This run uses the IHP SG13G2 PDK with a modified .lib file. The gates' delay, capacitance and power values were changed, so the results differ from those of the original IHP SG13G2. The other PDK files (.lef, .gds, wire RC) are unchanged.

### config.mk
export PLATFORM = ihp-sg13g2
export DESIGN_NAME = keypad_scanner
export DESIGN_NICKNAME = d
export VERILOG_FILES = /design/src/rtl/keypad_scanner_pkg.sv /design/src/rtl/keypad_scanner_scan_tick_gen.sv /design/src/rtl/keypad_scanner.sv
export SDC_FILE = /design/constraint.sdc
export NUM_CORES = 1
export LEC_CHECK = 0
export BUFFER_PORTS_ARGS = -buffer_cell sg13g2_buf_2
export CELL_PAD_IN_SITES_DETAIL_PLACEMENT = 1
export CELL_PAD_IN_SITES_GLOBAL_PLACEMENT = 1
export CORE_AREA = 24 24 133 136
export CTS_CLUSTER_DIAMETER = 150
export DETAILED_ROUTE_END_ITERATION = 8
export DIE_AREA = 0 0 157 160
export LIB_FILES = /design/modified/sg13g2_stdcell_typ_1p20V_25C.lib
export PLACE_DENSITY = 0.6
export REMOVE_ABC_BUFFERS = 1
export SKIP_LAST_GASP = 1
export SLEW_MARGIN = 10
export SYNTH_ARGS = -nofsm -noshare
export SYNTH_HDL_FRONTEND = slang
export SYNTH_HIERARCHICAL = 1
export SYNTH_SLANG_ARGS = --single-unit
### constraint.sdc
create_clock -name Clk -period 2.83 [get_ports Clk]
set_input_delay 0.849 -clock Clk [delete_from_list [all_inputs] [get_ports Clk]]
set_output_delay 0.849 -clock Clk [all_outputs]
set_load 0.05 [all_outputs]
### src/rtl/keypad_scanner_pkg.sv
// -----------------------------------------------------------------------------
// keypad_scanner_pkg
// Shared definitions for the 4x4 keypad scanner: FSM state encoding, KeyCode
// field positions, the idle (all-high) value of row/column lines, and small
// helpers for row drive and column priority.
// -----------------------------------------------------------------------------
package keypad_scanner_pkg;

  typedef enum logic [1:0] {
    SCAN     = 2'd0,
    PRESS_DB = 2'd1,
    HELD     = 2'd2
  } state_t;

  // KeyCode = {row_idx, col_idx}
  localparam int KC_COL_LSB = 0;
  localparam int KC_COL_MSB = 1;
  localparam int KC_ROW_LSB = 2;
  localparam int KC_ROW_MSB = 3;

  // Pulled-up lines read all ones when nothing is pressed / no row is driven.
  localparam logic [3:0] LINES_IDLE = 4'b1111;

  // Lowest-index column that reads low; wins when several keys share a row.
  function automatic logic [1:0] lowest_low_col(input logic [3:0] cols);
    logic [1:0] idx;
    idx = 2'd0;
    for (int i = 3; i >= 0; i--) begin
      if (!cols[i]) idx = 2'(i);
    end
    return idx;
  endfunction

  // Active-low one-hot row drive.
  function automatic logic [3:0] row_drive(input logic [1:0] row_idx);
    return ~(4'b0001 << row_idx);
  endfunction

endpackage

### src/rtl/keypad_scanner_scan_tick_gen.sv
// -----------------------------------------------------------------------------
// keypad_scanner_scan_tick_gen
// Free-running slot timer for the keypad scanner. Counts 0..ScanDiv-1 and
// asserts Tick for the single Clk cycle in which the count is ScanDiv-1.
// Tick is a clock enable for the scanner, never used as a clock.
//
// Ports
//   Clk      in   system clock, rising edge
//   Reset_n  in   synchronous active-low reset (count -> 0)
//   Tick     out  one-cycle enable at the end of each row slot
// -----------------------------------------------------------------------------
module keypad_scanner_scan_tick_gen #(
  parameter int ScanDiv = 104165
) (
  input  logic Clk,
  input  logic Reset_n,
  output logic Tick
);

  localparam int            TW   = (ScanDiv > 1) ? $clog2(ScanDiv) : 1;
  localparam logic [TW-1:0] LAST = TW'(ScanDiv - 1);

  logic [TW-1:0] cnt;

  always_ff @(posedge Clk) begin
    if (!Reset_n) begin
      cnt <= '0;
    end else if (cnt == LAST) begin
      cnt <= '0;
    end else begin
      cnt <= cnt + 1'b1;
    end
  end

  assign Tick = (cnt == LAST);

endmodule

### src/rtl/keypad_scanner.sv
// -----------------------------------------------------------------------------
// keypad_scanner
// Scans a 4x4 active-low matrix keypad one row per slot, debounces press and
// release, and presents a 4-bit key code through a valid/ack handshake.
//
// Ports
//   Clk       in   system clock, rising edge
//   Reset_n   in   synchronous active-low reset
//   Columns   in   [3:0] column lines, active-low, already synchronised
//   KeyAck    in   consumer accepted KeyCode; clears KeyValid
//   Rows      out  [3:0] active-low one-hot row drive
//   KeyCode   out  [3:0] {row, col} of the last confirmed key
//   KeyValid  out  new key available, held until KeyAck
//   KeyHeld   out  confirmed key still pressed (until release debounced)
//   Overrun   out  sticky: a key was confirmed while KeyValid was still set
//
// State      | meaning
// -----------+-------------------------------------------------------------
// SCAN       | rotating rows each slot, looking for any low column
// PRESS_DB   | row frozen, counting consecutive slots the latched column is low
// HELD       | key confirmed, counting consecutive slots the column is high
// -----------------------------------------------------------------------------
module keypad_scanner
  import keypad_scanner_pkg::*;
#(
  parameter int ScanDiv       = 104165,
  parameter int DebounceCount = 4
) (
  input  logic       Clk,
  input  logic       Reset_n,
  input  logic [3:0] Columns,
  input  logic       KeyAck,
  output logic [3:0] Rows,
  output logic [3:0] KeyCode,
  output logic       KeyValid,
  output logic       KeyHeld,
  output logic       Overrun
);

  localparam int            DW     = $clog2(DebounceCount + 1);
  localparam logic [DW-1:0] DB_MAX = DW'(DebounceCount);
  localparam logic [DW-1:0] DB_ONE = DW'(1);

  logic          tick;
  state_t        state, state_nxt;
  logic [1:0]    row_idx, row_nxt;
  logic [1:0]    col_idx, col_nxt;
  logic [DW-1:0] db_cnt, db_nxt, db_inc;
  logic [DW-1:0] rel_cnt, rel_nxt, rel_inc;
  logic          confirm;
  logic [3:0]    key_code_q;
  logic          key_valid_q;
  logic          overrun_q;

  keypad_scanner_scan_tick_gen #(
    .ScanDiv (ScanDiv)
  ) u_tick (
    .Clk     (Clk),
    .Reset_n (Reset_n),
    .Tick    (tick)
  );

  always_ff @(posedge Clk) begin
    if (!Reset_n) begin
      state   <= SCAN;
      row_idx <= 2'd0;
      col_idx <= 2'd0;
      db_cnt  <= '0;
      rel_cnt <= '0;
    end else begin
      state   <= state_nxt;
      row_idx <= row_nxt;
      col_idx <= col_nxt;
      db_cnt  <= db_nxt;
      rel_cnt <= rel_nxt;
    end
  end

  always_comb begin
    state_nxt = state;
    row_nxt   = row_idx;
    col_nxt   = col_idx;
    db_nxt    = db_cnt;
    rel_nxt   = rel_cnt;
    confirm   = 1'b0;

    // Saturating increments so an oversized count can never wrap to zero.
    db_inc  = (db_cnt  == DB_MAX) ? db_cnt  : db_cnt  + 1'b1;
    rel_inc = (rel_cnt == DB_MAX) ? rel_cnt : rel_cnt + 1'b1;

    if (tick) begin
      unique case (state)
        SCAN: begin
          if (Columns == LINES_IDLE) begin
            row_nxt = row_idx + 2'd1;
          end else begin
            col_nxt = lowest_low_col(Columns);
            db_nxt  = DB_ONE;
            rel_nxt = '0;
            // A single confirming sample is enough when DebounceCount is 1.
            if (DB_ONE == DB_MAX) begin
              confirm   = 1'b1;
              state_nxt = HELD;
            end else begin
              state_nxt = PRESS_DB;
            end
          end
        end
        PRESS_DB: begin
          if (!Columns[col_idx]) begin
            db_nxt = db_inc;
            if (db_inc == DB_MAX) begin
              confirm   = 1'b1;
              rel_nxt   = '0;
              state_nxt = HELD;
            end
          end else begin
            row_nxt   = row_idx + 2'd1;
            state_nxt = SCAN;
          end
        end
        HELD: begin
          // Only the confirmed column is watched; other keys cannot roll over.
          if (Columns[col_idx]) begin
            rel_nxt = rel_inc;
            if (rel_inc == DB_MAX) begin
              row_nxt   = row_idx + 2'd1;
              state_nxt = SCAN;
            end
          end else begin
            rel_nxt = '0;
          end
        end
        default: begin
          state_nxt = SCAN;
        end
      endcase
    end
  end

  // Confirm takes priority over an ack landing in the same cycle.
  always_ff @(posedge Clk) begin
    if (!Reset_n) begin
      key_code_q  <= 4'd0;
      key_valid_q <= 1'b0;
      overrun_q   <= 1'b0;
    end else if (confirm) begin
      key_code_q[KC_ROW_MSB:KC_ROW_LSB] <= row_idx;
      key_code_q[KC_COL_MSB:KC_COL_LSB] <= col_nxt;
      key_valid_q                       <= 1'b1;
      if (key_valid_q && !KeyAck) overrun_q <= 1'b1;
    end else if (KeyAck && key_valid_q) begin
      key_valid_q <= 1'b0;
      overrun_q   <= 1'b0;
    end
  end

  assign Rows     = row_drive(row_idx);
  assign KeyCode  = key_code_q;
  assign KeyValid = key_valid_q;
  assign KeyHeld  = (state == HELD);
  assign Overrun  = overrun_q;

endmodule

### ihp-sg13g2_excerpts/config.mk
# Some lines of ihp-sg13g2/config.mk
# A value set with ?= is a default, which the design's own settings replace.
export DONT_USE_CELLS += \
sg13g2_lgcp_1 \
sg13g2_sighold \
sg13g2_slgcp_1 \
sg13g2_dfrbp_2
export IO_PLACER_V ?= Metal2
export IO_PLACER_H ?= Metal3
export MIN_ROUTING_LAYER    ?= Metal2
export MAX_ROUTING_LAYER    ?= Metal5
### ihp-sg13g2_excerpts/tech.lef
# Some lines of ihp-sg13g2/lef/sg13g2_tech.lef
LAYER Metal1
  TYPE ROUTING ;
  DIRECTION HORIZONTAL ;
  PITCH 0.42 ;
  WIDTH 0.16 ;
END Metal1
LAYER Metal2
  TYPE ROUTING ;
  DIRECTION VERTICAL ;
  PITCH 0.48 ;
  WIDTH 0.20 ;
END Metal2
LAYER Metal3
  TYPE ROUTING ;
  DIRECTION HORIZONTAL ;
  PITCH 0.42 ;
  WIDTH 0.20 ;
END Metal3
LAYER Metal4
  TYPE ROUTING ;
  DIRECTION VERTICAL ;
  PITCH 0.48 ;
  WIDTH 0.20 ;
END Metal4
LAYER Metal5
  TYPE ROUTING ;
  DIRECTION HORIZONTAL ;
  PITCH 0.42 ;
  WIDTH 0.20 ;
END Metal5
# Some lines of ihp-sg13g2/lef/sg13g2_stdcell.lef
SITE CoreSite
  CLASS CORE ;
  SIZE 0.48 BY 3.78 ;
END CoreSite
### ihp-sg13g2_excerpts/setRC.tcl
# Some lines of ihp-sg13g2/setRC.tcl
# kohm/um and pF/um, for estimates until the routed wires are extracted.
set_layer_rc -layer Metal2 -resistance 2.53519E-03 -capacitance 1.69121E-04
set_layer_rc -layer Metal3 -resistance 1.54329E-03 -capacitance 1.82832E-04
set_layer_rc -layer Metal4 -resistance 6.31424E-04 -capacitance 1.66454E-04
set_layer_rc -layer Metal5 -resistance 6.84051E-04 -capacitance 8.57431E-05
set_wire_rc -signal -resistance 2.07259E-03 -capacitance 1.73072E-04
set_wire_rc -clock -resistance 2.48603E-03 -capacitance 1.44812E-04
### ihp-sg13g2_excerpts/modified/cells.lib
/* modified .lib: these are not the original PDK's values */
/* Excerpt of the modified library that the flow read. It holds, for a selection of cell families,
   the type with the most instances after synthesis of run 1. It also covers part of the worst setup
   path after synthesis of run 1. Some of that path's arcs have their delay table, with only the
   index points near the path's slews and loads. Of an arc's conditions, only those that set its
   delay on the path are kept. The other tables are samples, cut to their first index points.
   Everything else is left out. */
/* /design/modified/sg13g2_stdcell_typ_1p20V_25C.lib (modified) */
library (sg13g2_stdcell_typ_1p20V_25C) {
  delay_model : table_lookup;
  capacitive_load_unit (1,pf);
  leakage_power_unit : "1pW";
  time_unit : "1ns";
  voltage_unit : "1V";
  input_threshold_pct_fall : 50;
  input_threshold_pct_rise : 50;
  nom_voltage : 1.2;
  output_threshold_pct_fall : 50;
  output_threshold_pct_rise : 50;
  slew_lower_threshold_pct_fall : 20;
  slew_lower_threshold_pct_rise : 20;
  slew_upper_threshold_pct_fall : 80;
  slew_upper_threshold_pct_rise : 80;
  power_lut_template (POWER_7x7ds1) {
    variable_1 : input_transition_time;
    variable_2 : total_output_net_capacitance;
  }
  lu_table_template (TIMING_DELAY_7x7ds1) {
    variable_1 : input_net_transition;
    variable_2 : total_output_net_capacitance;
  }
  power_lut_template (passive_POWER_7x1ds1) {
    variable_1 : input_transition_time;
  }
  cell (sg13g2_a21oi_1) {
    area : 9.072;
    cell_leakage_power : 128.214;
    pin (Y) {
      direction : "output";
      function : "!((A1*A2)+B1)";
      max_capacitance : 0.3;
      timing () {
        related_pin : "A1";
        timing_sense : negative_unate;
        timing_type : combinational;
        cell_rise (TIMING_DELAY_7x7ds1) {
          index_1 ("0.0186, 0.0966, 0.174");
          index_2 ("0.001, 0.0234");
          values ( \
            "0.0309607, 0.117944", \
            "0.0479475, 0.139367", \
            "0.0572462, 0.157378" \
          );
        }
      }
    }
    pin (A1) {
      direction : "input";
      capacitance : 0.00364684;
    }
    pin (A2) {
      direction : "input";
      capacitance : 0.00368988;
    }
    pin (B1) {
      direction : "input";
      capacitance : 0.00348273;
    }
  }
  cell (sg13g2_and2_1) {
    area : 9.072;
    cell_leakage_power : 121.097;
    pin (X) {
      direction : "output";
      function : "(A*B)";
      max_capacitance : 0.3;
      timing () {
        related_pin : "B";
        timing_sense : positive_unate;
        timing_type : combinational;
        cell_rise (TIMING_DELAY_7x7ds1) {
          index_1 ("0.0186, 0.0966, 0.174");
          index_2 ("0.001, 0.0234");
          values ( \
            "0.0474791, 0.0936037", \
            "0.0681939, 0.114847", \
            "0.0823162, 0.129772" \
          );
        }
      }
    }
    pin (A) {
      direction : "input";
      capacitance : 0.00261884;
    }
    pin (B) {
      direction : "input";
      capacitance : 0.0026122;
    }
  }
  cell (sg13g2_buf_1) {
    area : 7.2576;
    cell_leakage_power : 122.452;
    pin (X) {
      direction : "output";
      function : "A";
      max_capacitance : 0.3;
      timing () {
        related_pin : "A";
        timing_sense : positive_unate;
        timing_type : combinational;
        cell_rise (TIMING_DELAY_7x7ds1) {
          index_1 ("0.0186, 0.0966");
          index_2 ("0.001, 0.0234, 0.039");
          values ( \
            "0.0303175, 0.0703421, 0.0969235", \
            "0.0506143, 0.0910291, 0.117654" \
          );
        }
      }
    }
    pin (A) {
      direction : "input";
      capacitance : 0.00319138;
    }
  }
  cell (sg13g2_dfrbpq_1) {
    area : 48.9888;
    cell_leakage_power : 587.093;
    pin (Q) {
      direction : "output";
      function : "IQ";
      max_capacitance : 0.3;
      timing () {
        related_pin : "CLK";
        timing_sense : non_unate;
        timing_type : rising_edge;
        cell_rise (TIMING_DELAY_7x7ds1) {
          index_1 ("0.0186, 0.0966, 0.174");
          index_2 ("0.001, 0.0234, 0.039");
          values ( \
            "0.12505, 0.177245, 0.211898", \
            "0.155106, 0.207762, 0.242507", \
            "0.175642, 0.2282, 0.262937" \
          );
        }
      }
    }
    pin (CLK) {
      direction : "input";
      capacitance : 0.00393295;
      internal_power () {
        rise_power (passive_POWER_7x1ds1) {
          index_1 ("0.0186, 0.0966, 0.174");
          values ( \
            "0.00673855, 0.0065029, 0.00651901" \
          );
        }
      }
    }
    pin (D) {
      direction : "input";
      capacitance : 0.00201586;
    }
    pin (RESET_B) {
      direction : "input";
      capacitance : 0.00722306;
    }
    ff (IQ,IQN) {
      clear : "RESET_B'";
      clocked_on : "CLK";
      next_state : "D";
    }
  }
  cell (sg13g2_inv_1) {
    area : 5.4432;
    cell_leakage_power : 69.9336;
    pin (Y) {
      direction : "output";
      function : "!(A)";
      max_capacitance : 0.3;
      timing () {
        related_pin : "A";
        timing_sense : negative_unate;
        timing_type : combinational;
        cell_rise (TIMING_DELAY_7x7ds1) {
          index_1 ("0.0186, 0.0966, 0.174");
          index_2 ("0.001, 0.0234");
          values ( \
            "0.0152179, 0.0628237", \
            "0.0294767, 0.0942605", \
            "0.0365999, 0.119162" \
          );
        }
      }
    }
    pin (A) {
      direction : "input";
      capacitance : 0.0031542;
    }
  }
  cell (sg13g2_mux2_1) {
    area : 18.144;
    pin (X) {
      direction : "output";
      function : "(!S*A0)+(S*A1)";
      max_capacitance : 0.3;
      timing () {
        related_pin : "S";
        timing_sense : negative_unate;
        timing_type : combinational;
        when : "(A0 * !A1)";
        cell_rise (TIMING_DELAY_7x7ds1) {
          index_1 ("0.0186, 0.0966, 0.174, 0.3294");
          index_2 ("0.001, 0.0234, 0.039");
          values ( \
            "0.105161, 0.168172, 0.207923", \
            "0.135465, 0.19857, 0.238334", \
            "0.154311, 0.217393, 0.257085", \
            "0.181061, 0.2442, 0.283949" \
          );
        }
      }
    }
    pin (A0) {
      direction : "input";
      capacitance : 0.00283616;
    }
    pin (A1) {
      direction : "input";
      capacitance : 0.0029423;
    }
    pin (S) {
      direction : "input";
      capacitance : 0.00515132;
    }
  }
  cell (sg13g2_mux4_1) {
    area : 38.1024;
    cell_leakage_power : 530.072;
    pin (X) {
      direction : "output";
      function : "(A0*(!S0*!S1))+(A1*(S0*!S1))+(A2*(!S0*S1))+(A3*(S0*S1))";
      max_capacitance : 0.3;
      timing () {
        related_pin : "A3";
        timing_sense : positive_unate;
        timing_type : combinational;
        cell_fall (TIMING_DELAY_7x7ds1) {
          index_1 ("0.0186, 0.0966, 0.174");
          index_2 ("0.001, 0.0234, 0.039");
          values ( \
            "0.156198, 0.229858, 0.266295", \
            "0.184027, 0.257559, 0.294231", \
            "0.206703, 0.280731, 0.317239" \
          );
        }
      }
    }
    pin (A0) {
      direction : "input";
      capacitance : 0.00283805;
    }
    pin (A1) {
      direction : "input";
      capacitance : 0.00281493;
    }
    pin (A2) {
      direction : "input";
      capacitance : 0.00283667;
    }
    pin (A3) {
      direction : "input";
      capacitance : 0.00289967;
    }
    pin (S0) {
      direction : "input";
      capacitance : 0.00841376;
    }
    pin (S1) {
      direction : "input";
      capacitance : 0.00511841;
    }
  }
  cell (sg13g2_nand2_1) {
    area : 7.2576;
    cell_leakage_power : 81.2456;
    pin (Y) {
      direction : "output";
      function : "!(A*B)";
      max_capacitance : 0.3;
    }
    pin (A) {
      direction : "input";
      capacitance : 0.00398258;
    }
    pin (B) {
      direction : "input";
      capacitance : 0.00410981;
    }
  }
  cell (sg13g2_nand2_2) {
    area : 10.8864;
    pin (Y) {
      direction : "output";
      function : "!(A*B)";
      max_capacitance : 0.6;
      timing () {
        related_pin : "B";
        timing_sense : negative_unate;
        timing_type : combinational;
        cell_fall (TIMING_DELAY_7x7ds1) {
          index_1 ("0.174, 0.3294");
          index_2 ("0.001, 0.0468");
          values ( \
            "0.0509229, 0.145226", \
            "0.0629551, 0.182521" \
          );
        }
      }
    }
    pin (A) {
      direction : "input";
      capacitance : 0.00771644;
    }
    pin (B) {
      direction : "input";
      capacitance : 0.00788412;
    }
  }
  cell (sg13g2_nor2_1) {
    area : 7.2576;
    cell_leakage_power : 80.4358;
    pin (Y) {
      direction : "output";
      function : "!(A+B)";
      max_capacitance : 0.3;
      internal_power () {
        related_pin : "B";
        rise_power (POWER_7x7ds1) {
          index_1 ("0.0186, 0.0966, 0.174");
          index_2 ("0.001, 0.0234, 0.039");
          values ( \
            "0.00118087, 0.00140174, 0.00140306", \
            "0.00113677, 0.00126783, 0.00128661", \
            "0.00121823, 0.00125614, 0.0012662" \
          );
        }
      }
    }
    pin (A) {
      direction : "input";
      capacitance : 0.00310149;
    }
    pin (B) {
      direction : "input";
      capacitance : 0.00297744;
    }
  }
  cell (sg13g2_nor4_2) {
    area : 21.7728;
    pin (Y) {
      direction : "output";
      function : "!(A+B+C+D)";
      max_capacitance : 0.6;
      timing () {
        related_pin : "D";
        timing_sense : negative_unate;
        timing_type : combinational;
        cell_rise (TIMING_DELAY_7x7ds1) {
          index_1 ("0.0186, 0.0966");
          index_2 ("0.001, 0.0468");
          values ( \
            "0.0560393, 0.305923", \
            "0.0778835, 0.328978" \
          );
        }
      }
    }
    pin (A) {
      direction : "input";
      capacitance : 0.00587406;
    }
    pin (B) {
      direction : "input";
      capacitance : 0.0058315;
    }
    pin (C) {
      direction : "input";
      capacitance : 0.0057855;
    }
    pin (D) {
      direction : "input";
      capacitance : 0.00564465;
    }
  }
  cell (sg13g2_o21ai_1) {
    area : 9.072;
    cell_leakage_power : 202.624;
    pin (Y) {
      direction : "output";
      function : "!((A1+A2)*B1)";
      max_capacitance : 0.3;
      timing () {
        related_pin : "A1";
        timing_sense : negative_unate;
        timing_type : combinational;
        cell_rise (TIMING_DELAY_7x7ds1) {
          index_1 ("0.0186, 0.0966");
          index_2 ("0.001, 0.0234, 0.039");
          values ( \
            "0.0641678, 0.214682, 0.317745", \
            "0.0915344, 0.245791, 0.349125" \
          );
        }
      }
    }
    pin (A1) {
      direction : "input";
      capacitance : 0.00438302;
    }
    pin (A2) {
      direction : "input";
      capacitance : 0.00434278;
    }
    pin (B1) {
      direction : "input";
      capacitance : 0.00417252;
    }
  }
  cell (sg13g2_or3_1) {
    area : 12.7008;
    cell_leakage_power : 180.446;
    pin (X) {
      direction : "output";
      function : "(A+B+C)";
      max_capacitance : 0.3;
      timing () {
        related_pin : "A";
        timing_sense : positive_unate;
        timing_type : combinational;
        cell_rise (TIMING_DELAY_7x7ds1) {
          index_1 ("0.0186, 0.0966");
          index_2 ("0.001, 0.0234");
          values ( \
            "0.0490629, 0.10047", \
            "0.0801359, 0.131843" \
          );
        }
      }
    }
    pin (A) {
      direction : "input";
      capacitance : 0.00256829;
    }
    pin (B) {
      direction : "input";
      capacitance : 0.00250235;
    }
    pin (C) {
      direction : "input";
      capacitance : 0.00237905;
    }
  }
  cell (sg13g2_tiehi) {
    area : 7.2576;
    cell_leakage_power : 84.7765;
    pin (L_HI) {
      direction : "output";
      function : "1";
    }
  }
  cell (sg13g2_xnor2_1) {
    area : 14.5152;
    cell_leakage_power : 259.04;
    pin (Y) {
      direction : "output";
      function : "!(A^B)";
      max_capacitance : 0.3;
      timing () {
        related_pin : "A";
        timing_sense : non_unate;
        timing_type : combinational;
        cell_rise (TIMING_DELAY_7x7ds1) {
          index_1 ("0.0186, 0.0966");
          index_2 ("0.001, 0.0234");
          values ( \
            "0.0342695, 0.117441", \
            "0.0516208, 0.137707" \
          );
        }
      }
      internal_power () {
        related_pin : "B";
        rise_power (POWER_7x7ds1) {
          index_1 ("0.0186, 0.0966, 0.174");
          index_2 ("0.001, 0.0234, 0.039");
          values ( \
            "0.00636373, 0.00633728, 0.0061929", \
            "0.00609398, 0.0062201, 0.00618945", \
            "0.00609844, 0.00623125, 0.00618726" \
          );
        }
      }
    }
    pin (A) {
      direction : "input";
      capacitance : 0.00792672;
    }
    pin (B) {
      direction : "input";
      capacitance : 0.00717452;
    }
  }
}
Results with the modified .lib:
# Cells and area after synthesis of run 1, for the excerpt's cell types
[synth_cell_usage]
columns = ["lib_cell", "n", "total_area_um2"]
rows = [
  ["dfrbpq_1", 35, 1714.6],
  ["nor2_1", 20, 145.2],
  ["nand2_1", 19, 137.9],
  ["inv_1", 17, 92.5],
  ["o21ai_1", 15, 136.1],
  ["a21oi_1", 14, 127.0],
  ["xnor2_1", 11, 159.7],
  ["and2_1", 6, 54.4],
  ["or3_1", 3, 38.1],
  ["nor4_2", 2, 43.5],
  ["buf_1", 2, 14.5],
  ["tiehi", 2, 14.5],
  ["mux4_1", 1, 38.1],
  ["mux2_1", 1, 18.1],
  ["nand2_2", 1, 10.9],
  ["types not in the excerpt (17)", 65, 691.1],
  ["all cells", 214, 3436.3],
]

# Slew, load and delay along the worst setup path after synthesis of run 1
# OpenSTA, ideal clock, no wires.
[synth_launch]
path_type = "input to register"
port_arrival_ns = 0.8490
[synth_path_arcs]
columns = ["lib_cell", "arc", "edge_in_out", "input_slew_ns", "load_pF", "arc_delay_ns", "out_arrival_ns"]
rows = [
  ["mux4_1", "A3 to X", "fall to fall", 0.0000, 0.0201, 0.2123, 1.0613],
  ["nor4_2", "D to Y", "fall to rise", 0.0825, 0.0283, 0.2234, 1.2847],
  ["nand2_2", "B to Y", "rise to fall", 0.2676, 0.0308, 0.1293, 1.4140],
  ["mux2_1", "S to X", "fall to rise", 0.1010, 0.0027, 0.1412, 1.5553],
  ["and2_1", "B to X", "rise to rise", 0.0345, 0.0020, 0.0538, 1.6090],
]
[synth_capture]
t_arrival_ns = 1.6090
t_required_ns = 2.7387
slack_ns = 1.1297

Results with the modified .lib:
==> results of run 1 <==
==> worst min-delay path, stage by stage, from the launching register on <==
cell,delay [ps]
dfrbpq_1,140
nand2_1,30
a21oi_1,30
==> final cells by class <==
type	instances	area, um^2	share of cell area (%)
Tie cell	35	254	6.32
Sequential cell	35	1710	42.7
Clock buffer	14	176	4.38
Timing Repair Buffer	22	191	4.74
Inverter	17	92.5	2.30
Multi-Input combinational cell	157	1590	39.6
==> cells in the final DEF (no fill, tap or decap), types with 11 or more instances in the layout <==
master    instances
dfrbpq_1         35
nor2_1           20
a21oi_1          14
xnor2_1          11
buf_2            22
tiehi            35
inv_1            17
nand2b_1         11
o21ai_1          15
nand3_1          11
nand2_1          19
==> registers in the layout (all words and copies together), names as in the netlist <==
name and count:
KeyCode 4, KeyValid 1, Overrun 1, col_idx 2, db_cnt 3, rel_cnt 3, row_idx 2, state 2
u_tick/cnt 17
==> kinds of logic (layout without fill, tap and decap cells) <==
logic type	count (synthesis)	in the layout	synth area share, %
AOI/OAI and AO/OA	38	38	10.8
xor gates and xnor gates	14	14	5.91
buffers and inverters	20	53	3.38
DFF	35	35	49.9
muxes	3	3	2.22
other	2	35	0.422
and+or+nand+nor	102	102	27.4
==> power groups by stage <==
stage | clock network, mW | logic [mW] | registers [mW]
2_1_floorplan | 0 | 0.0157 | 0.418
3_3_place_gp | 0 | 0.0248 | 0.419
3_5_place_dp | 0 | 0.0254 | 0.419
4_1_cts | 0.321 | 0.0254 | 0.416
5_1_grt | 0.345 | 0.0295 | 0.416
6_report | 0.309 | 0.0255 | 0.416
==> worst paths after layout <==
path                      start         end  slack (ps)  cells past startpoint
setup / recovery     Columns[3]  KeyCode[3]        1090                      6
hold reg to reg      KeyCode[0]  KeyCode[0]         230                      2
hold / removal       KeyCode[0]  KeyCode[0]         230                      2
setup reg to reg  u_tick/cnt[0]  KeyCode[3]        1180                      9
==> routing by layer <==
metal | vias up | part of all wire [%] | global-route usage [%]
Metal3 | 9 | 44 | 5.81
Metal2 | 727 | 56 | 8.58
Metal1 | 858 | - | -
Metal5 | - | 0 | 0
Metal4 | 0 | 0.58 | 0
==> flow_summary.toml, run 1 <==
[die]
ios = 18
initial_core_util_pct = 29.8
die_x_um = 157
die_h_um = 160
core_area_um2 = 11500
tap_cells = 0
dieArea_um2 = 25100
num_rows = 28

[critical_path]
required_ps = 2880
cp.arrival_ps = 1780
worstPathMaxFanout = 8
cp-end-kind = "register"
cp-start-kind = "input pin"
cp_cell_sequence = "buf_2, mux4_1, nor4_2, nand2_2, mux2_1, and2_1"
critPathTopFamily = "simple AND/OR/NAND/NOR gates"
critPathBufInv = 1
cpPeakStageDelay_ps = 270
slowest_stage = "nor4_2"
path_class = "in2reg"

[pwr]
switchingPower_uw = 174
p_leak_nw = 644
power_frac_clock_pct = 41.1
swShare_pct = 23.2
p_seq_share_pct = 55.5
power_density_nw_per_um2 = 187
power.internal_uw = 575
finalPower_uw = 750
peakVddDrop_mv = 2.26
comb_power_share_pct = 3.4

[sta]
hold_slack_ps = 232
worst_pin_slew_ps = 508
relSlewSlack_pct = 79.7
min_period_ps = 1740
finalHoldViolations = 0
clock_skew_ps = 3.25
rsz0062_at_grt = "no"
max_clock_freq_ghz = 0.576
slew_violations = 0
post-route-period-util_pct = 61.3
drv_fanout = 0
finalSetupViolations = 0
setup-tns-final_ps = 0
fin_ws_ps = 1090

[route]
first_iter_violations = 114
routed_wl_mm = 6.00
wl_metal4_um = 35
postRouteAntennaNets = 0
drt-pass1-iter-count = 4
wl_metal2_mm = 3.34
route.detailed.drc = 0
via_per_inst = 5.69
wl_per_cell_um = 21.4
dr_wl_metal3_mm = 2.62
vias = 1594

[clock_network]
cts_tree = "built"
postCtsSetupRepairBufs = 0
clkSlewWorstSetupHoldPaths_ps = 30
numCtsBuffers = 9
holdBufCountCts = 0
cts-resized-gates = 0
cts_max_level = 3
cts_buffer_depth = 2
cts_root_buf = "buf_4"
clk_latency_ps = 140
cts.sinks = 35

[layout]
final_util_pct = 34.8
layout.nets = 284
fin_cells = 280
n_antenna_cell = 0
drive_above_1_share_pct = 12.5
design_area_um2 = 4020
syn_to_final_growth_pct = 16.9
fillers = 859

[yosys]
yosysMostFrequentCell = "dfrbpq_1"
yosysTopAreaCell = "dfrbpq_1"
synth_top_area_share_pct = 49.9
netlist_instances = 214
yosys.cell_types.count = 32
synthFlopType = "dfrbpq_1"
ys_top_cells_by_area = "dfrbpq_1, xnor2_1, nor2_1, nand2_1, o21ai_1"
syn_area_um2 = 3440
ys_seq_elements = 35
yosysSeqAreaShare_pct = 49.9
yosysWarnings = 4
ys_top_cells_by_count = "dfrbpq_1, nor2_1, nand2_1"
syn_area_per_cell_um2 = 16.1

[run]
cap_viol_max_count = 0

[placed_design]
place_ws_ps = 951
place_area_um2 = 3840
hpwlAfterDp_mm = 4.63
routabilityCongestion = 0.456
io_buffers = 17
dp.cells = 266

[global_routing]
grt_first_pass_wirelength_mm = 10.2
grt_pass1_vias = 1729
gr-usage-all-layers_pct = 3.53
antenna_found_initial = 0
grt_max_degree = 9
overflow = 0

[run_status]
outcome = "finished, final reports clean"

[hold_path]
min_path_type = "reg2reg"
(Power assumes the default switching activity.)
==> inputs of run 2 (changes only) <==
==> constraint.sdc (replaced) <==
create_clock -name Clk -period 1.75 [get_ports Clk]
set_input_delay 0.525 -clock Clk [delete_from_list [all_inputs] [get_ports Clk]]
set_output_delay 0.525 -clock Clk [all_outputs]
set_load 0.05 [all_outputs]
Results with the modified .lib:
==> run 2 against run 1 <==
- register-to-register slack got worse by 920 ps
- clock power grew 66%
- final cell count rose by 0.71%
- critical endpoint unchanged
- critical path type is now reg2reg
- worst hold slack better by 9.0 ps
==> flow_summary.toml, run 2 (synthesis results as in run 1) <==
[pwr]
power.internal_uw = 931
p_leak_nw = 648
p_seq_share_pct = 54.6
finalPower_mw = 1.23
comb_power_share_pct = 3.6
switchingPower_uw = 297
power_frac_clock_pct = 41.8
peakVddDrop_mv = 3.86
swShare_pct = 24.2
power_density_nw_per_um2 = 305

[sta]
worst_pin_slew_ps = 513
clock_skew_ps = 4.13
setup-tns-final_ps = 0
finalHoldViolations = 0
slew_violations = 0
max_clock_freq_ghz = 0.673
finalSetupViolations = 0
relSlewSlack_pct = 79.6
post-route-period-util_pct = 84.9
min_period_ps = 1490
drv_fanout = 0
rsz0062_at_grt = "no"

[clock_network]
cts_tree = "built"
clkSlewWorstSetupHoldPaths_ps = 30
cts_max_level = 3
cts_root_buf = "buf_4"
postCtsSetupRepairBufs = 0
numCtsBuffers = 9
cts_buffer_depth = 2
holdBufCountCts = 0
cts.sinks = 35
clk_latency_ps = 140
cts-resized-gates = 0

[critical_path]
required_ps = 1810
cpPeakStageDelay_ps = 230
cp.arrival_ps = 1540
slowest_stage = "nor4_2"
critPathBufInv = 2
cp-end-kind = "register"
cp_cell_sequence = "nor4_2, nand4_1, nor4_1, buf_2, inv_1, nor4_2, nand2_2, mux2_1, and2_1"
cp-start-kind = "register"
reg2reg_depth = 9
path_class = "reg2reg"
cp_common_cell = "nor4_2"
critPathTopFamily = "simple AND/OR/NAND/NOR gates"
critical_path_cell_count = 9
worstPathMaxFanout = 8

[route]
wl_metal4_um = 23
route.detailed.drc = 0
top_layer = "Metal4"
vias = 1592
wl_per_cell_um = 22.6
drt-pass1-iter-count = 4
postRouteAntennaNets = 0
first_iter_violations = 76
wl_metal2_mm = 3.41
via_per_inst = 5.65
routed_wl_mm = 6.37
dr_wl_metal3_mm = 2.93

[die]
tap_cells = 0
num_rows = 28
die_h_um = 160
ios = 18
initial_core_util_pct = 29.8
core_area_um2 = 11500
die_x_um = 157
dieArea_um2 = 25100

[layout]
final_util_pct = 35.0
largest_register_ffs = 17
final_cell_mix = "dfrbpq_1, tiehi, buf_2"
drive_above_1_share_pct = 12.8
syn_to_final_growth_pct = 17.4
top_register = "u_tick/cnt"
n_antenna_cell = 0
fillers = 843
layout.nets = 286

[global_routing]
gr-usage-all-layers_pct = 3.68
grt_pass1_vias = 1674
overflow = 0
grt_max_degree = 9
antenna_found_initial = 0
grt_first_pass_wirelength_mm = 10.4

[run_status]
outcome = "finished, final reports clean"

[placed_design]
hpwlAfterDp_mm = 4.77
io_buffers = 17
routabilityCongestion = 0.453

[hold_path]
hold_depth = 2
min_path_type = "reg2reg"

[run]
cap_viol_max_count = 0
==> run 2: changes by cell type in the layout (fill, tap and decap cells not counted), sizes merged <==
cell,delta
buf,+2
==> run 2: through the flow <==
step	setup slack [ps]	instances	instance area, um^2	hold WS [ps]
after global routing	158	282	4040	263
final	265	282	4040	241
after CTS	273	282	4040	250
after global placement	305	268	3860	238
after detailed placement	269	268	3860	242
after floorplan	119	244	3650	233
==> run 2: power groups by stage <==
stage	combinational [mW]	clock [mW]	sequential, mW
2_1_floorplan	0.0254	0	0.676
3_3_place_gp	0.0435	0	0.676
3_5_place_dp	0.0437	0	0.676
4_1_cts	0.0439	0.537	0.670
5_1_grt	0.0503	0.574	0.670
6_report	0.0444	0.514	0.670
==> run 2: final cells by class <==
| class | instances | area [um^2] | share of cell area (%) |
|---|---|---|---|
| multi-input cells | 157 | 1590 | 39.4 |
| flip-flops and latches | 35 | 1710 | 42.5 |
| repair buffers | 24 | 207 | 5.13 |
| inverters | 17 | 92.5 | 2.29 |
| clock buffers | 14 | 176 | 4.36 |
| tie cells | 35 | 254 | 6.29 |
==> run 2: worst reg2reg max path: stages, from the launching register on <==
cell and delay (ps):
dfrbpq_1 180, nor4_2 140, nand4_1 130, nor4_1 180, buf_2 100, inv_1 70
nor4_2 230, nand2_2 160, mux2_1 160, and2_1 50
==> run 2: path summary, 6_finish.rpt <==
check / startpoint / to / slack [ps]
setup / recovery: u_tick/cnt[8] / KeyCode[3] / 260
hold / removal: KeyCode[0] / KeyCode[0] / 240
setup reg to reg: u_tick/cnt[8] / KeyCode[3] / 260
hold reg to reg: KeyCode[0] / KeyCode[0] / 240
==> run 2: layer usage <==
metal | vias up | global-route usage (%)
Metal1 | 864 | -
Metal2 | 720 | 8.86
Metal3 | 8 | 6.10
Metal4 | 0 | 0
Metal5 | - | 0
==> inputs of run 3 (changes only) <==
--- a/config.mk
+++ b/config.mk
@@ -13,7 +13,7 @@
 export DETAILED_ROUTE_END_ITERATION = 8
 export DIE_AREA = 0 0 157 160
 export LIB_FILES = /design/modified/sg13g2_stdcell_typ_1p20V_25C.lib
-export PLACE_DENSITY = 0.6
+export PLACE_DENSITY = 0.62
 export REMOVE_ABC_BUFFERS = 1
 export SKIP_LAST_GASP = 1
 export SLEW_MARGIN = 10
==> constraint.sdc (replaced) <==
create_clock -name Clk -period 1.35 [get_ports Clk]
set_input_delay 0.405 -clock Clk [delete_from_list [all_inputs] [get_ports Clk]]
set_output_delay 0.405 -clock Clk [all_outputs]
set_load 0.05 [all_outputs]
Results with the modified .lib:
==> run 3 against run 2 <==
- non-clock buffer count is 10 higher
- largest cell class unchanged
- register-to-register slack worse by 170 ps
- core utilization is 0.83 points higher
- maximum frequency is 19% higher
- clock skew is 0.67 ps higher
- count of clock-buffer cells in the layout stayed put
- die area stayed put
- routed wire length is 4.3% higher
==> flow_summary.toml, run 3 (synthesis results as in run 1) <==
[sta]
min_period_ps = 1250
finalSetupViolations = 0
clock_skew_ps = 4.80
rsz0062_at_grt = "yes"
finalHoldViolations = 0
drv_fanout = 0
max_clock_freq_ghz = 0.799
relSlewSlack_pct = 89.1
worst_pin_slew_ps = 273
slew_violations = 0
post-route-period-util_pct = 92.7

[critical_path]
worstPathMaxFanout = 5
reg2reg_depth = 8
r2r_slack_ps = 100
cp-end-kind = "register"
cp.arrival_ps = 1300
r2r_end = "rel_cnt[1]"
endpoint = "rel_cnt[1]"
required_ps = 1390
path_class = "reg2reg"
worstReg2RegStart = "u_tick/cnt[13]"
startpoint = "u_tick/cnt[13]"
cp-start-kind = "register"

[clock_network]
cts_tree = "built"
cts_root_buf = "buf_4"
cts_buffer_depth = 2
numCtsBuffers = 9
clkSlewWorstSetupHoldPaths_ps = 30
holdBufCountCts = 0
clk_latency_ps = 140
cts.sinks = 35
cts_max_level = 3

[die]
ios = 18
die_h_um = 160
initial_core_util_pct = 29.8
die_x_um = 157
num_rows = 28
dieArea_um2 = 25100
core_area_um2 = 11500
tap_cells = 0

[route]
dr_wl_metal3_mm = 2.85
wl_metal4_um = 42
wl_per_cell_um = 22.8
drt-pass1-iter-count = 4
routed_wl_mm = 6.64
via_per_inst = 5.49
first_iter_violations = 105
wl_metal2_mm = 3.75
route.detailed.drc = 0
postRouteAntennaNets = 0
vias = 1602

[run_status]
outcome = "finished, final reports clean"

[pwr]
power_density_nw_per_um2 = 383
finalPower_mw = 1.58
peakVddDrop_mv = 4.06
p_leak_nw = 632

[layout]
seq_area_um2 = 1710
syn_to_final_growth_pct = 20.2
drive_above_1_share_pct = 14.0
n_antenna_cell = 0
fillers = 867
final_cell_mix = "dfrbpq_1, tiehi, buf_2"
largest_register_ffs = 17
design_area_um2 = 4130
top_register = "u_tick/cnt"
multi_input_area_um2 = 1610
layout.nets = 296

[placed_design]
io_buffers = 17
hpwlAfterDp_mm = 5.16
routabilityCongestion = 0.450
place_area_um2 = 3930

[global_routing]
grt_max_degree = 9
antenna_found_initial = 0
overflow = 0
grt_pass1_vias = 1729
gr-usage-all-layers_pct = 3.80
grt_first_pass_wirelength_mm = 10.8

[hold_path]
min_path_type = "reg2reg"

[run]
cap_viol_max_count = 0
## run 3: cell count changes in the layout (fill, tap and decap cells not counted)
cell | previous run | this run
buf_2 | 23 | 24
nor4_1 | 6 | 5
inv_1 | 17 | 16
nand2b_1 | 11 | 10
nor2b_2 | 0 | 1
nor4_2 | 2 | 3
buf_1 | 6 | 15
nand2b_2 | 0 | 1
inv_2 | 0 | 1
nor2b_1 | 6 | 5
## run 3: per-stage QoR
step           std cells  hold WS (ps)  util [%]  TNS (ps)  worst slack (ps)
6_report             292           240      35.8         0              98.0
5_1_grt              292           258      35.8     -1.40             -1.40
4_1_cts              291           243      35.7         0              50.6
3_5_place_dp         277           236      34.0     -11.0             -11.0
3_3_place_gp         277           230      34.0     -6.71             -6.71
2_1_floorplan        244           233         -     -2140              -281
## run 3: worst min-delay path by stage
stage                     from    endpoint  cells past startpoint
global placement    KeyCode[2]  KeyCode[2]                      2
finish              KeyCode[2]  KeyCode[2]                      2
detailed placement  KeyCode[2]  KeyCode[2]                      2
CTS                 KeyCode[2]  KeyCode[2]                      2
floorplan            db_cnt[2]   db_cnt[2]                      2
global route        KeyCode[0]  KeyCode[0]                      2
## run 3: report_power, final
group	switching, mW	internal, mW	total, mW
registers	0.00688	0.862	0.869
logic	0.0438	0.0158	0.0596
clock network	0.325	0.330	0.656
## run 3: critical path, cell delays in order (launching register included)
cell and delay, ps:
dfrbpq_1 170, nor4_2 110, nand4_1 140, nor4_2 140, inv_2 70, nor4_2 210, a221oi_1 130, o21ai_1 130
o21ai_1 50
## run 3: what timing repair did
item                                   4_1_cts  5_1_grt
endpoints found under the hold margin        0        0
pin swaps                                    0        3
gates resized for setup                      2        2
gates cloned                                 0        0
setup buffers                                0        1
setup endpoints to repair                    3        7
## run 3: area by class of cell
| type | count | share of cell area, % |
|---|---|---|
| multi-input combinational | 157 | 39.0 |
| timing repair buffer | 34 | 6.81 |
| inverter | 17 | 2.28 |
| tie | 35 | 6.15 |
| sequential | 35 | 41.5 |
| clock buffer | 14 | 4.26 |
## run 3: per-layer routing
layer	global-route usage, %	up-vias	share of wire (%)
Metal3	5.91	14	43
Metal2	9.66	707	56
Metal4	0	0	0.63
Metal1	-	881	-
Metal5	0	-	0
